File: src/rtl/tetris_pkg.sv
// Shared piece ids, move encodings, FSM state type and the tetromino shape-offset ROM.
package tetris_pkg;

  localparam logic [2:0] PieceNone = 3'd0;
  localparam logic [2:0] PieceI    = 3'd1;
  localparam logic [2:0] PieceO    = 3'd2;
  localparam logic [2:0] PieceT    = 3'd3;
  localparam logic [2:0] PieceS    = 3'd4;
  localparam logic [2:0] PieceZ    = 3'd5;
  localparam logic [2:0] PieceJ    = 3'd6;
  localparam logic [2:0] PieceL    = 3'd7;

  typedef enum logic [1:0] {
    DirDown  = 2'b00,
    DirLeft  = 2'b01,
    DirRight = 2'b10,
    DirRot   = 2'b11
  } dir_e;

  typedef enum logic [1:0] {StIdle, StAddr, StSample, StDone} state_e;

  typedef struct packed {
    logic signed [2:0] dx;
    logic signed [2:0] dy;
  } cell_off_t;

  // Offsets are for rotation 0 with +y pointing up; each clockwise step maps (dx,dy) -> (dy,-dx).
  function automatic cell_off_t shape_offset(input logic [2:0] id, input logic [1:0] rot,
                                             input logic [1:0] k);
    int dxs[4];
    int dys[4];
    logic signed [2:0] bx, by, t;
    cell_off_t off;
    case (id)
      PieceI:  begin dxs = '{-1, 0, 1, 2}; dys = '{0, 0, 0, 0}; end
      PieceO:  begin dxs = '{0, 1, 0, 1};  dys = '{0, 0, 1, 1}; end
      PieceT:  begin dxs = '{-1, 0, 1, 0}; dys = '{0, 0, 0, 1}; end
      PieceS:  begin dxs = '{-1, 0, 0, 1}; dys = '{0, 0, 1, 1}; end
      PieceZ:  begin dxs = '{-1, 0, 0, 1}; dys = '{1, 1, 0, 0}; end
      PieceJ:  begin dxs = '{-1, -1, 0, 1}; dys = '{1, 0, 0, 0}; end
      PieceL:  begin dxs = '{-1, 0, 1, 1}; dys = '{0, 0, 0, 1}; end
      default: begin dxs = '{0, 0, 0, 0};  dys = '{0, 0, 0, 0}; end
    endcase
    bx = 3'(dxs[k]);
    by = 3'(dys[k]);
    // The O piece is rotation-invariant; rotating it about its corner would shift it.
    if (id != PieceO) begin
      for (int r = 0; r < 3; r++) begin
        if (r < int'(rot)) begin
          t  = bx;
          bx = by;
          by = -t;
        end
      end
    end
    off.dx = bx;
    off.dy = by;
    return off;
  endfunction

endpackage

File: src/rtl/piece_collision_if.sv
// Request/result and board-RAM read signals of piece_collision; the master side owns the board.
interface piece_collision_if #(
  parameter int unsigned COORD_W = 5
) ();
  logic               Start;
  logic [COORD_W-1:0] x;
  logic [COORD_W-1:0] y;
  logic [2:0]         id;
  logic [1:0]         rot;
  logic [1:0]         dir;
  logic [COORD_W-1:0] pos_x;
  logic [COORD_W-1:0] pos_y;
  logic [2:0]         in_id;
  logic               Ready;
  logic               Done;
  logic               blocked;
  logic               place;

  modport master (
    output Start, x, y, id, rot, dir, in_id,
    input  pos_x, pos_y, Ready, Done, blocked, place
  );

  modport slave (
    input  Start, x, y, id, rot, dir, in_id,
    output pos_x, pos_y, Ready, Done, blocked, place
  );
endinterface

File: src/rtl/piece_cells.sv
// Combinational footprint: piece id, rotation and anchor to four signed board coordinates.
module piece_cells
  import tetris_pkg::*;
#(
  parameter int unsigned COORD_W = 5
) (
  input  logic [2:0]                id,
  input  logic [1:0]                rot,
  input  logic signed [COORD_W:0]   anchor_x,
  input  logic signed [COORD_W:0]   anchor_y,
  output logic signed [COORD_W:0]   cell_x [4],
  output logic signed [COORD_W:0]   cell_y [4]
);

  for (genvar i = 0; i < 4; i++) begin : g_cell
    cell_off_t off;
    assign off       = shape_offset(id, rot, 2'(i));
    assign cell_x[i] = anchor_x + $signed({{(COORD_W - 2){off.dx[2]}}, off.dx});
    assign cell_y[i] = anchor_y + $signed({{(COORD_W - 2){off.dy[2]}}, off.dy});
  end

endmodule

File: src/rtl/piece_collision.sv
// Tests one tetromino move against the board, one RAM read per in-board cell, early exit on hit.
// Define PIECE_SELF_MASK_EN to ignore board cells that belong to the piece's pre-move footprint.
module piece_collision
  import tetris_pkg::*;
#(
  parameter int unsigned BOARD_W = 10,
  parameter int unsigned BOARD_H = 20,
  parameter int unsigned COORD_W = 5
) (
  input  logic              clk,
  input  logic              Reset_n,
  piece_collision_if.slave  bus
);

  localparam logic signed [COORD_W:0] BoardW = (COORD_W + 1)'(BOARD_W);
  localparam logic signed [COORD_W:0] BoardH = (COORD_W + 1)'(BOARD_H);
  localparam logic signed [COORD_W:0] One    = (COORD_W + 1)'(1);

  state_e             state_q, state_d;
  logic [COORD_W-1:0] x_q, y_q;
  logic [2:0]         id_q;
  logic [1:0]         rot_q;
  dir_e               dir_q;
  logic [1:0]         k_q, k_d;
  logic [COORD_W-1:0] pos_x_q, pos_x_d, pos_y_q, pos_y_d;
  logic               blocked_q, blocked_d, place_q, place_d;
  logic               capture, finish, hit;

  logic signed [COORD_W:0] cand_ax, cand_ay;
  logic [1:0]              cand_rot;
  logic signed [COORD_W:0] cand_x [4];
  logic signed [COORD_W:0] cand_y [4];
  logic signed [COORD_W:0] cur_x, cur_y;
  logic                    out_of_board, above_board, self_hit, occupied;

  always_comb begin
    cand_ax  = $signed({1'b0, x_q});
    cand_ay  = $signed({1'b0, y_q});
    cand_rot = rot_q;
    unique case (dir_q)
      DirDown:  cand_ay  = $signed({1'b0, y_q}) - One;
      DirLeft:  cand_ax  = $signed({1'b0, x_q}) - One;
      DirRight: cand_ax  = $signed({1'b0, x_q}) + One;
      DirRot:   cand_rot = rot_q + 2'd1;
      default:  ;
    endcase
  end

  piece_cells #(
    .COORD_W (COORD_W)
  ) u_cand (
    .id       (id_q),
    .rot      (cand_rot),
    .anchor_x (cand_ax),
    .anchor_y (cand_ay),
    .cell_x   (cand_x),
    .cell_y   (cand_y)
  );

  assign cur_x        = cand_x[k_q];
  assign cur_y        = cand_y[k_q];
  assign out_of_board = cur_x[COORD_W] || (cur_x >= BoardW) || cur_y[COORD_W];
  assign above_board  = cur_y >= BoardH;

`ifdef PIECE_SELF_MASK_EN
  logic signed [COORD_W:0] prev_x [4];
  logic signed [COORD_W:0] prev_y [4];

  piece_cells #(
    .COORD_W (COORD_W)
  ) u_prev (
    .id       (id_q),
    .rot      (rot_q),
    .anchor_x ($signed({1'b0, x_q})),
    .anchor_y ($signed({1'b0, y_q})),
    .cell_x   (prev_x),
    .cell_y   (prev_y)
  );

  always_comb begin
    self_hit = 1'b0;
    for (int i = 0; i < 4; i++) begin
      if (prev_x[i] == $signed({1'b0, pos_x_q}) && prev_y[i] == $signed({1'b0, pos_y_q})) begin
        self_hit = 1'b1;
      end
    end
  end
`else
  assign self_hit = 1'b0;
`endif

  assign occupied = (bus.in_id != 3'd0) && !self_hit;

  always_ff @(posedge clk or negedge Reset_n) begin
    if (!Reset_n) begin
      state_q <= StIdle;
    end else begin
      state_q <= state_d;
    end
  end

  always_comb begin
    state_d = state_q;
    k_d     = k_q;
    pos_x_d = pos_x_q;
    pos_y_d = pos_y_q;
    capture = 1'b0;
    finish  = 1'b0;
    hit     = 1'b0;
    unique case (state_q)
      StIdle: begin
        if (bus.Start) begin
          capture = 1'b1;
          k_d     = 2'd0;
          if (bus.id == PieceNone) begin
            finish  = 1'b1;
            hit     = 1'b1;
            state_d = StDone;
          end else begin
            state_d = StAddr;
          end
        end
      end
      StAddr: begin
        if (out_of_board) begin
          finish  = 1'b1;
          hit     = 1'b1;
          state_d = StDone;
        end else if (above_board) begin
          // Cells above the visible board never collide and need no read.
          if (k_q == 2'd3) begin
            finish  = 1'b1;
            state_d = StDone;
          end else begin
            k_d = k_q + 2'd1;
          end
        end else begin
          pos_x_d = cur_x[COORD_W-1:0];
          pos_y_d = cur_y[COORD_W-1:0];
          state_d = StSample;
        end
      end
      StSample: begin
        if (occupied) begin
          finish  = 1'b1;
          hit     = 1'b1;
          state_d = StDone;
        end else if (k_q == 2'd3) begin
          finish  = 1'b1;
          state_d = StDone;
        end else begin
          k_d     = k_q + 2'd1;
          state_d = StAddr;
        end
      end
      StDone:  state_d = StIdle;
      default: state_d = StIdle;
    endcase
    blocked_d = finish ? hit : blocked_q;
    place_d   = finish ? (hit && !capture && dir_q == DirDown) : place_q;
  end

  always_comb begin
    bus.Ready   = (state_q == StIdle);
    bus.Done    = (state_q == StDone);
    bus.blocked = blocked_q;
    bus.place   = place_q;
    bus.pos_x   = pos_x_q;
    bus.pos_y   = pos_y_q;
  end

  always_ff @(posedge clk or negedge Reset_n) begin
    if (!Reset_n) begin
      x_q       <= '0;
      y_q       <= '0;
      id_q      <= PieceNone;
      rot_q     <= 2'd0;
      dir_q     <= DirDown;
      k_q       <= 2'd0;
      pos_x_q   <= '0;
      pos_y_q   <= '0;
      blocked_q <= 1'b0;
      place_q   <= 1'b0;
    end else begin
      if (capture) begin
        x_q   <= bus.x;
        y_q   <= bus.y;
        id_q  <= bus.id;
        rot_q <= bus.rot;
        dir_q <= dir_e'(bus.dir);
      end
      k_q       <= k_d;
      pos_x_q   <= pos_x_d;
      pos_y_q   <= pos_y_d;
      blocked_q <= blocked_d;
      place_q   <= place_d;
    end
  end

endmodule

File: src/flat_wrapper.sv
// flat-port wrapper written by rule: the top's interface ports become plain ports
module piece_collision_flat import tetris_pkg::*;
#(
  parameter int unsigned BOARD_W = 10,
  parameter int unsigned BOARD_H = 20,
  parameter int unsigned COORD_W = 5
)
  (clk, Reset_n, bus_Start, bus_x, bus_y, bus_id, bus_rot, bus_dir, bus_in_id, bus_pos_x, bus_pos_y, bus_Ready, bus_Done, bus_blocked, bus_place);
  piece_collision_if #(.COORD_W(COORD_W)) bus_i ();
  input  logic clk;
  input  logic Reset_n;
  input wire logic [$bits(bus_i.Start)-1:0] bus_Start;
  input wire logic [$bits(bus_i.x)-1:0] bus_x;
  input wire logic [$bits(bus_i.y)-1:0] bus_y;
  input wire logic [$bits(bus_i.id)-1:0] bus_id;
  input wire logic [$bits(bus_i.rot)-1:0] bus_rot;
  input wire logic [$bits(bus_i.dir)-1:0] bus_dir;
  input wire logic [$bits(bus_i.in_id)-1:0] bus_in_id;
  output wire logic [$bits(bus_i.pos_x)-1:0] bus_pos_x;
  output wire logic [$bits(bus_i.pos_y)-1:0] bus_pos_y;
  output wire logic [$bits(bus_i.Ready)-1:0] bus_Ready;
  output wire logic [$bits(bus_i.Done)-1:0] bus_Done;
  output wire logic [$bits(bus_i.blocked)-1:0] bus_blocked;
  output wire logic [$bits(bus_i.place)-1:0] bus_place;
  assign bus_i.Start = bus_Start;
  assign bus_i.x = bus_x;
  assign bus_i.y = bus_y;
  assign bus_i.id = bus_id;
  assign bus_i.rot = bus_rot;
  assign bus_i.dir = bus_dir;
  assign bus_i.in_id = bus_in_id;
  assign bus_pos_x = bus_i.pos_x;
  assign bus_pos_y = bus_i.pos_y;
  assign bus_Ready = bus_i.Ready;
  assign bus_Done = bus_i.Done;
  assign bus_blocked = bus_i.blocked;
  assign bus_place = bus_i.place;
  piece_collision #(.BOARD_W(BOARD_W), .BOARD_H(BOARD_H), .COORD_W(COORD_W)) u_core (.clk(clk), .Reset_n(Reset_n), .bus(bus_i));
endmodule
File: config.mk
export PLATFORM = asap7
export DESIGN_NAME = piece_collision_flat
export DESIGN_NICKNAME = d
export VERILOG_FILES = /design/src/rtl/tetris_pkg.sv /design/src/rtl/piece_collision_if.sv /design/src/rtl/piece_cells.sv /design/src/rtl/piece_collision.sv /design/src/flat_wrapper.sv
export SDC_FILE = /design/constraint.sdc
export NUM_CORES = 1
export LEC_CHECK = 0
export CORE_MARGIN = 1.2
export CORE_UTILIZATION = 30
export CORNER = WC
export CTS_CLUSTER_DIAMETER = 8
export DETAILED_ROUTE_END_ITERATION = 12
export DONT_BUFFER_PORTS = 1
export PLACE_DENSITY = 0.6
export SETUP_SLACK_MARGIN = 2.0
export SLEW_MARGIN = 15
export SYNTH_ARGS = -nofsm -noshare
export SYNTH_HDL_FRONTEND = slang
export SYNTH_SLANG_ARGS = --single-unit
File: constraint.sdc
# times in ps, capacitances in fF
create_clock -name clk -period 1035 [get_ports clk]
set_input_delay 207 -clock clk [delete_from_list [all_inputs] [get_ports clk]]
set_output_delay 207 -clock clk [all_outputs]
set_load 3 [all_outputs]
; ---- Yosys cells after proc, flatten, opt, wreduce, memory -nomap -nowiden
; Index checks and enable logic that the tools add are counted.
[word_totals]
register_bits = 33
in_bits = 23
output_inout_bits = 14
elab_cells = 158
[classes]
n_addsub = 25
n_lt_le_gt_ge = 6
eq_ne = 20
n_mux = 77
n_bitwise = 3
n_reduce_logical = 16
[op_table]
columns = cell, n
row1 = one-hot mux 99 bit (6 select lines), 1
row2 = one-hot mux 97 bit (4 select lines), 1
row3 = two-way mux 3 bit, 40
row4 = adder 6 x 3 -> 6 bit, 8
row5 = negation 3 bit, 12
row6 = two-way mux 6 bit, 5
row7 = two-way mux 2 bit, 13
row8 = binary-select mux 6 bit (select 2 bit), 2
row9 = "== test 3 bit, second input constant", 4
row10 = one-hot mux 6 bit (2 select lines), 1
row11 = "subtractor 5 x 1 -> 6 bit, second input constant", 2
row12 = "== test 2 bit, second input constant", 5
row13 = two-way mux 1 bit, 10
row14 = one-hot mux 2 bit (4 select lines), 1
row15 = "adder 5 x 1 -> 6 bit, second input constant", 1
row16 = "== test 3 x 2 -> 1 bit, second input constant", 2
row17 = "greater-or-equal comparator 6 x 5 -> 1 bit, second input constant", 1
row18 = "greater-or-equal comparator 6 bit, second input constant", 1
row19 = "!= test 2 bit, second input constant", 3
row20 = one-hot mux 1 bit (3 select lines), 2
row21 = one-hot mux 2 bit (3 select lines), 1
row22 = nonzero test 3 bit, 2
row23 = OR reduction 2 bit, 3
row24 = AND reduction 5 bit, 1
row25 = 18 further kinds, 25

; ---- Depth between registers and ports, before layout
[depth]
word_depth = 20
mapped_depth = 21
ltp_nobuf = 18

; ---- Cells and area by module
; Synthesis repeated with hierarchy kept, for this count alone.
[unflattened]
cells_unflattened = 489
area_unflattened_um2 = 59.209
[by_module_without_submodules]
columns = mod, instances, cells_per_inst, area_each_um2, seq_area_each_um2
row1 = piece_collision, 1, 270, 34.963, 12.510
row2 = piece_cells, 1, 219, 24.247, 0.000

; ---- Worst setup path after synthesis
; Ideal clock, no wire load.
[synth_path]
path_kind = reg-to-reg
from = reg u_core.dir_q[0]
to = reg u_core.pos_y_q[1] (netlist: u_core.bus.pos_y[1])
setup_ps = 38.5
arrival_ps = 1008.2
required_time_ps = 996.5
setup_slack_ps = -11.6
stages_incl_launch_ff = 22
n_path_buf = 4
period_less_slack_ps = 1046.6
cell_sequence = DFFASRHQNx1 BUFx3 BUFx4f AND2x2 FAx1 NAND2x1 OA21x2 BUFx2 INVx1 FAx1 INVx1 FAx1 INVx1 XNOR2x2 XNOR2x2 AND2x2 OA222x2 AO22x1 OR4x2 BUFx6f OR3x1 OAI21x1
[synth_between]
elab_chain_len = 18
word_cells_on_any_way = 79
classes_between = 16 x add/sub / 5 x order compare / 3 x eq/ne / 49 x mux / 2 x bitwise / 4 x reduce/logical
[synth_lines]
columns = item, line
row1 = start: declaration, piece_collision.sv:23  ; dir_e dir_q;
row2 = start signal: assignment, piece_collision.sv:178  ; dir_q <= DirDown;
row3 = start signal: assignment, piece_collision.sv:190  ; dir_q <= dir_e'(bus.dir);
row4 = == test 2 bit, piece_collision.sv:40  ; unique case (dir_q)
row5 = two-way mux 2 bit, piece_collision.sv:40
row6 = less-than comparator 1 x 2 -> 1 bit, tetris_pkg.sv:49  ; if (r < int'(rot)) begin
row7 = two-way mux 3 bit, tetris_pkg.sv:49
row8 = two-way mux 3 bit, tetris_pkg.sv:47  ; if (id != PieceO) begin
row9 = negation 3 bit / two-way mux 3 bit (equally long branches), "tetris_pkg.sv:52, tetris_pkg.sv:49"
row10 = "two-way mux 3 bit, on equally long branches", "tetris_pkg.sv:49, tetris_pkg.sv:47"
row11 = two-way mux 3 bit, tetris_pkg.sv:49
row12 = two-way mux 3 bit, tetris_pkg.sv:47
row13 = adder 6 x 3 -> 6 bit, piece_cells.sv:18  ; assign cell_x[i] = anchor_x + $signed({{(COORD_W - 2){off.dx[2]}}, off.dx});
row14 = binary-select mux 6 bit (select 2 bit), piece_collision.sv:60  ; assign cur_x = cand_x[k_q];
row15 = two-way mux 6 bit (not written as such) (2 in series), piece_collision.sv:60
row16 = greater-or-equal comparator 6 x 5 -> 1 bit, piece_collision.sv:62  ; assign out_of_board = cur_x[COORD_W] || (cur_x >= BoardW) || cur_y[COORD_W];
row17 = logical OR 1 bit (2 in series), piece_collision.sv:62
row18 = inverter 1 bit (no source line), n/a
row19 = AND reduction 3 bit (no source line), n/a
row20 = end signal: assignment, piece_collision.sv:194  ; pos_y_q <= pos_y_d;
row21 = end: declaration, piece_collision.sv:25  ; logic [COORD_W-1:0] pos_x_q, pos_x_d, pos_y_q, pos_y_d;
; Several ways; a longest one is shown, not always the timed one. The select of a mux whose other input is x is not followed.
; A chain may end at the register's enable or synchronous reset.

; ---- Worst setup path after layout
[layout_path]
from = reg u_core.dir_q[1]
to = reg u_core.pos_x_q[3] (netlist: u_core.bus.pos_x[3])
[layout_between]
elab_chain_len = 18
word_cells_on_any_way = 79
classes_between = 16 x add/sub / 5 x order compare / 3 x eq/ne / 49 x mux / 2 x bitwise / 4 x reduce/logical
[layout_lines]
columns = item, line
row1 = == test 2 bit, piece_collision.sv:40
row2 = two-way mux 2 bit, piece_collision.sv:40
row3 = less-than comparator 1 x 2 -> 1 bit, tetris_pkg.sv:49
row4 = two-way mux 3 bit, tetris_pkg.sv:49
row5 = two-way mux 3 bit, tetris_pkg.sv:47
row6 = negation 3 bit / two-way mux 3 bit (equally long branches), "tetris_pkg.sv:52, tetris_pkg.sv:49"
row7 = "two-way mux 3 bit, on equally long branches", "tetris_pkg.sv:49, tetris_pkg.sv:47"
row8 = two-way mux 3 bit, tetris_pkg.sv:49
row9 = two-way mux 3 bit, tetris_pkg.sv:47
row10 = adder 6 x 3 -> 6 bit, piece_cells.sv:18
row11 = binary-select mux 6 bit (select 2 bit), piece_collision.sv:60
row12 = two-way mux 6 bit (not written as such) (2 in series), piece_collision.sv:60
row13 = greater-or-equal comparator 6 x 5 -> 1 bit, piece_collision.sv:62
row14 = logical OR 1 bit (2 in series), piece_collision.sv:62
row15 = inverter 1 bit (no source line), n/a
row16 = AND reduction 3 bit (no source line), n/a
row17 = end signal: assignment, piece_collision.sv:193  ; pos_x_q <= pos_x_d;
row18 = end: declaration, piece_collision.sv:25
; Several ways; a longest one is shown, not always the timed one. The select of a mux whose other input is x is not followed.

==> metrics.log <==
INFO  metric route.vias.total = 4,917
INFO  metric post-dp-hpwl = 1.10 mm
INFO  metric slew_viol_final = 0
INFO  metric die_area = 284 um^2
INFO  metric final_area = 67.5 um^2
INFO  metric clock_path_buffers = 2
INFO  metric synthToLayoutAreaGrowth = 7.78%
INFO  metric cp-start-kind = flip-flop
INFO  metric timing.max_slew.rel_slack = 0.470
INFO  metric routabilityCongestion = 0.550
INFO  metric timing.hold.worst_path_depth = 1
INFO  metric postRouteAntennaNets = 0
INFO  metric detail_route.wirelength.m2 = 587 um
INFO  metric worstSkewPairLatency = 81 ps
INFO  metric io_buffers = 0
INFO  metric hold_violations = 0
INFO  metric fin_crit = 1000 ps
INFO  metric worstMarginPinSlew = 169 ps
INFO  metric global_route.overflow_total = 0
INFO  metric synth.lib_cells_used.distinct = 44
INFO  metric tritoncts_clock_tree = done
INFO  metric avgRoutedWirePerCell = 2.14 um
INFO  metric drive_gt1_frac = 0.316
INFO  metric clock_tree.root_cell = BUFx4_ASAP7_75t_R
INFO  metric final.setup.tns = 0 ps
INFO  metric floorplan.initialDensity = 0.311
INFO  metric routed_wl = 1.41 mm
INFO  metric detail_route.vias_per_cell = 7.48
INFO  metric synthesis.area_per_instance = 0.120 um^2
INFO  metric outcome = completed
INFO  metric maxCapViolCount = 0
INFO  metric critical_path_origin = u_core.dir_q[1]$_DFFE_PN0P_
INFO  metric postPlaceCellArea = 65.5 um^2
INFO  metric post_layout_nets = 593
INFO  metric synth.ff_latch_count = 33
INFO  metric worst-r2r-cell-count = 18
INFO  metric post-synth-top-area-fraction = 0.200
INFO  metric hold_start = u_core.bus.pos_y[1]$_DFFE_PN0P_
INFO  metric synth.yosys.warnings = 1
INFO  metric netlist.top_cell.by_area = DFFASRHQNx1_ASAP7_75t_R
INFO  metric crit_path_max_fanout = 12
INFO  metric grt_setup_unrepaired = false
INFO  metric regToRegSetupSlack = 35 ps
INFO  metric rr_startpoint = u_core.dir_q[1]$_DFFE_PN0P_
INFO  metric numCtsBuffers = 5
INFO  metric die_h = 16.8 um
INFO  metric synth_top_cells_by_area = DFFASRHQNx1_ASAP7_75t_R 20%, XNOR2x2_ASAP7_75t_R 8.2%, AO21x1_ASAP7_75t_R 7.1%
INFO  metric timing.critical_path.required = 1086 ps
INFO  metric worst_ep_arrival_time = 1050 ps
INFO  metric drt_pass1_iterations = 4
INFO  metric die_x = 16.8 um
INFO  metric holdBufCountCts = 0
INFO  metric setup_viol = 0
INFO  metric worstHoldEndpoint = u_core.bus.pos_y[1]$_DFFE_PN0P_
INFO  metric m4RoutedLength = 137 um
INFO  metric timing.setup.critical_path_class = reg2reg
INFO  metric crit_reg_reg_endpoint = u_core.bus.pos_x[3]$_DFFE_PN0P_
INFO  metric path_clk_slew = 31 ps
INFO  metric final_cell_mix = 51 x INVx1_ASAP7_75t_R, 51 x AO21x1_ASAP7_75t_R, 36 x NOR2x1_ASAP7_75t_R, 33 x DFFASRHQNx1_ASAP7_75t_R, 33 x TIEHIx1_ASAP7_75t_R
INFO  metric synth-seq-area-share = 0.200
INFO  metric syn-instance-count = 521
INFO  metric hp-class = reg2reg
INFO  metric fillerInstances = 963
INFO  metric m3WireLength = 645 um
INFO  metric htreeDepth = 2
INFO  metric grt_pass1_vias = 4,255
INFO  metric endpoint_class_of_the_critical_path = flip-flop
INFO  metric fmax = 1000 MHz
INFO  metric initial_detailed_routing_violation_count = 147
INFO  metric core.rowCount = 52
INFO  metric grt_max_degree = 36
INFO  metric detail_route.drc_violations = 0
INFO  metric core = 202 um^2
INFO  metric clkSinkCount = 33
INFO  metric grtUsageTotal = 0.0587
INFO  metric design.portCount = 37
INFO  metric cell_area_after_technology_mapping = 62.6 um^2
INFO  metric diodes = 0
INFO  metric final.period_utilization = 0.966
INFO  metric global_route_wire_length_before_repair = 2.17 mm
INFO  metric worst_clock_skew = 5.58 ps
logic make-up after synthesis:
group	Yosys count	share of synthesized area
AO/OA/AOI/OAI	151	0.271
AND/OR/NAND/NOR	180	0.271
flip-flops	33	0.200
other	1	0.000698
adder cells (fa/ha/maj)	21	0.0638
buffers and inverters	96	0.0943
XOR/XNOR	39	0.0999
flip-flops by register name, indices dropped and copies added, names as in the netlist:
name                flops
u_core.bus.pos_x        5
u_core.x_q              5
u_core.bus.blocked      1
u_core.state_q          2
u_core.y_q              5
u_core.k_q              2
u_core.rot_q            2
u_core.id_q             3
u_core.bus.pos_y        5
u_core.dir_q            2
u_core.bus.place        1
synthesized netlist by cell type (all sizes together):
| library cell | n |
|---|---|
| OAI22 | 5 |
| OA31 | 2 |
| MAJ | 4 |
| AOI22 | 1 |
| AND3 | 24 |
| DFFASRHQN | 33 |
| OR3 | 19 |
| OA33 | 1 |
| AOI211 | 6 |
| AND5 | 4 |
| NOR2 | 36 |
| OAI21 | 14 |
| OR2 | 12 |
| OR4 | 13 |
| AO22 | 3 |
| NOR3 | 3 |
| AO32 | 9 |
| AND4 | 8 |
| OA21 | 27 |
| NAND3 | 3 |
| AO221 | 5 |
| XOR2 | 7 |
| BUF | 38 |
| AOI21 | 4 |
| AO21 | 51 |
| AND2 | 19 |
| AOI221 | 1 |
| OR5 | 8 |
| FA | 17 |
| XNOR2 | 32 |
| OA211 | 20 |
| OA222 | 1 |
| NAND2 | 31 |
| AO211 | 1 |
| INV | 58 |
| TIEHI | 1 |
cell type report:
class | count | area [um^2] | area share
clock buffer | 7 | 0.758 | 0.0112
multi-input combinational | 391 | 44.3 | 0.656
timing repair buffer | 31 | 2.77 | 0.0410
tap | 104 | 3.03 | 0.0449
sequential | 33 | 12.5 | 0.185
tie | 33 | 1.44 | 0.0214
inverter | 58 | 2.70 | 0.0400
critical path, stage by stage, from the launching register on:
cell                     delay [ps]
DFFASRHQNx1_ASAP7_75t_R         122
OAI21x1_ASAP7_75t_R              52
BUFx3_ASAP7_75t_R                56
OAI21x1_ASAP7_75t_R              22
AO32x1_ASAP7_75t_R               69
FAx1_ASAP7_75t_R                 62
FAx1_ASAP7_75t_R                 49
FAx1_ASAP7_75t_R                 43
INVx1_ASAP7_75t_R                29
FAx1_ASAP7_75t_R                 37
XOR2x2_ASAP7_75t_R               43
XNOR2x2_ASAP7_75t_R              55
OA31x2_ASAP7_75t_R               36
OR5x1_ASAP7_75t_R                69
OA21x2_ASAP7_75t_R               45
OR4x2_ASAP7_75t_R                81
BUFx6f_ASAP7_75t_R               41
AOI211x1_ASAP7_75t_R             23
AO21x1_ASAP7_75t_R               31
per-stage QoR:
step           utilization  setup WS (ps)  hold WS (ps)  instances
2_1_floorplan            -           7.28          79.0        553
3_3_place_gp         0.325           32.4          83.0        641
3_5_place_dp         0.325           22.3          83.5        641
4_1_cts              0.328           16.5          83.5        648
5_1_grt              0.335           1.85          84.3        657
6_report             0.335           35.5          82.7        657
worst max path at each step:
| stage | endpoint | depth (start not counted) |
|---|---|---|
| 2_1_floorplan | u_core.bus.pos_y[1]$_DFFE_PN0P_ | 21 |
| 3_3_place_gp | u_core.bus.pos_y[1]$_DFFE_PN0P_ | 17 |
| 3_5_place_dp | u_core.bus.pos_y[1]$_DFFE_PN0P_ | 17 |
| 4_1_cts | u_core.bus.pos_y[1]$_DFFE_PN0P_ | 17 |
| 5_1_grt | u_core.bus.pos_x[3]$_DFFE_PN0P_ | 19 |
| 6_report | u_core.bus.pos_x[3]$_DFFE_PN0P_ | 18 |
what timing repair did:
item	in CTS	in global routing
resized for setup	0	2
setup endpoints to repair	0	4
setup buffers	0	7
routing by layer:
layer / global-route usage / part of all wire / vias up
M1: - / - / 1818
M2: 0.152 / 0.42 / 2754
M6: 0 / 0 / 0
M3: 0.105 / 0.46 / 313
M7: 0 / 0 / -
M5: 0.0143 / 0.027 / 0
M4: 0.0157 / 0.097 / 32
Power is left out: the tool's default activity adds up to more than one toggle a clock period on the data nets, which glitch-free logic cannot reach.
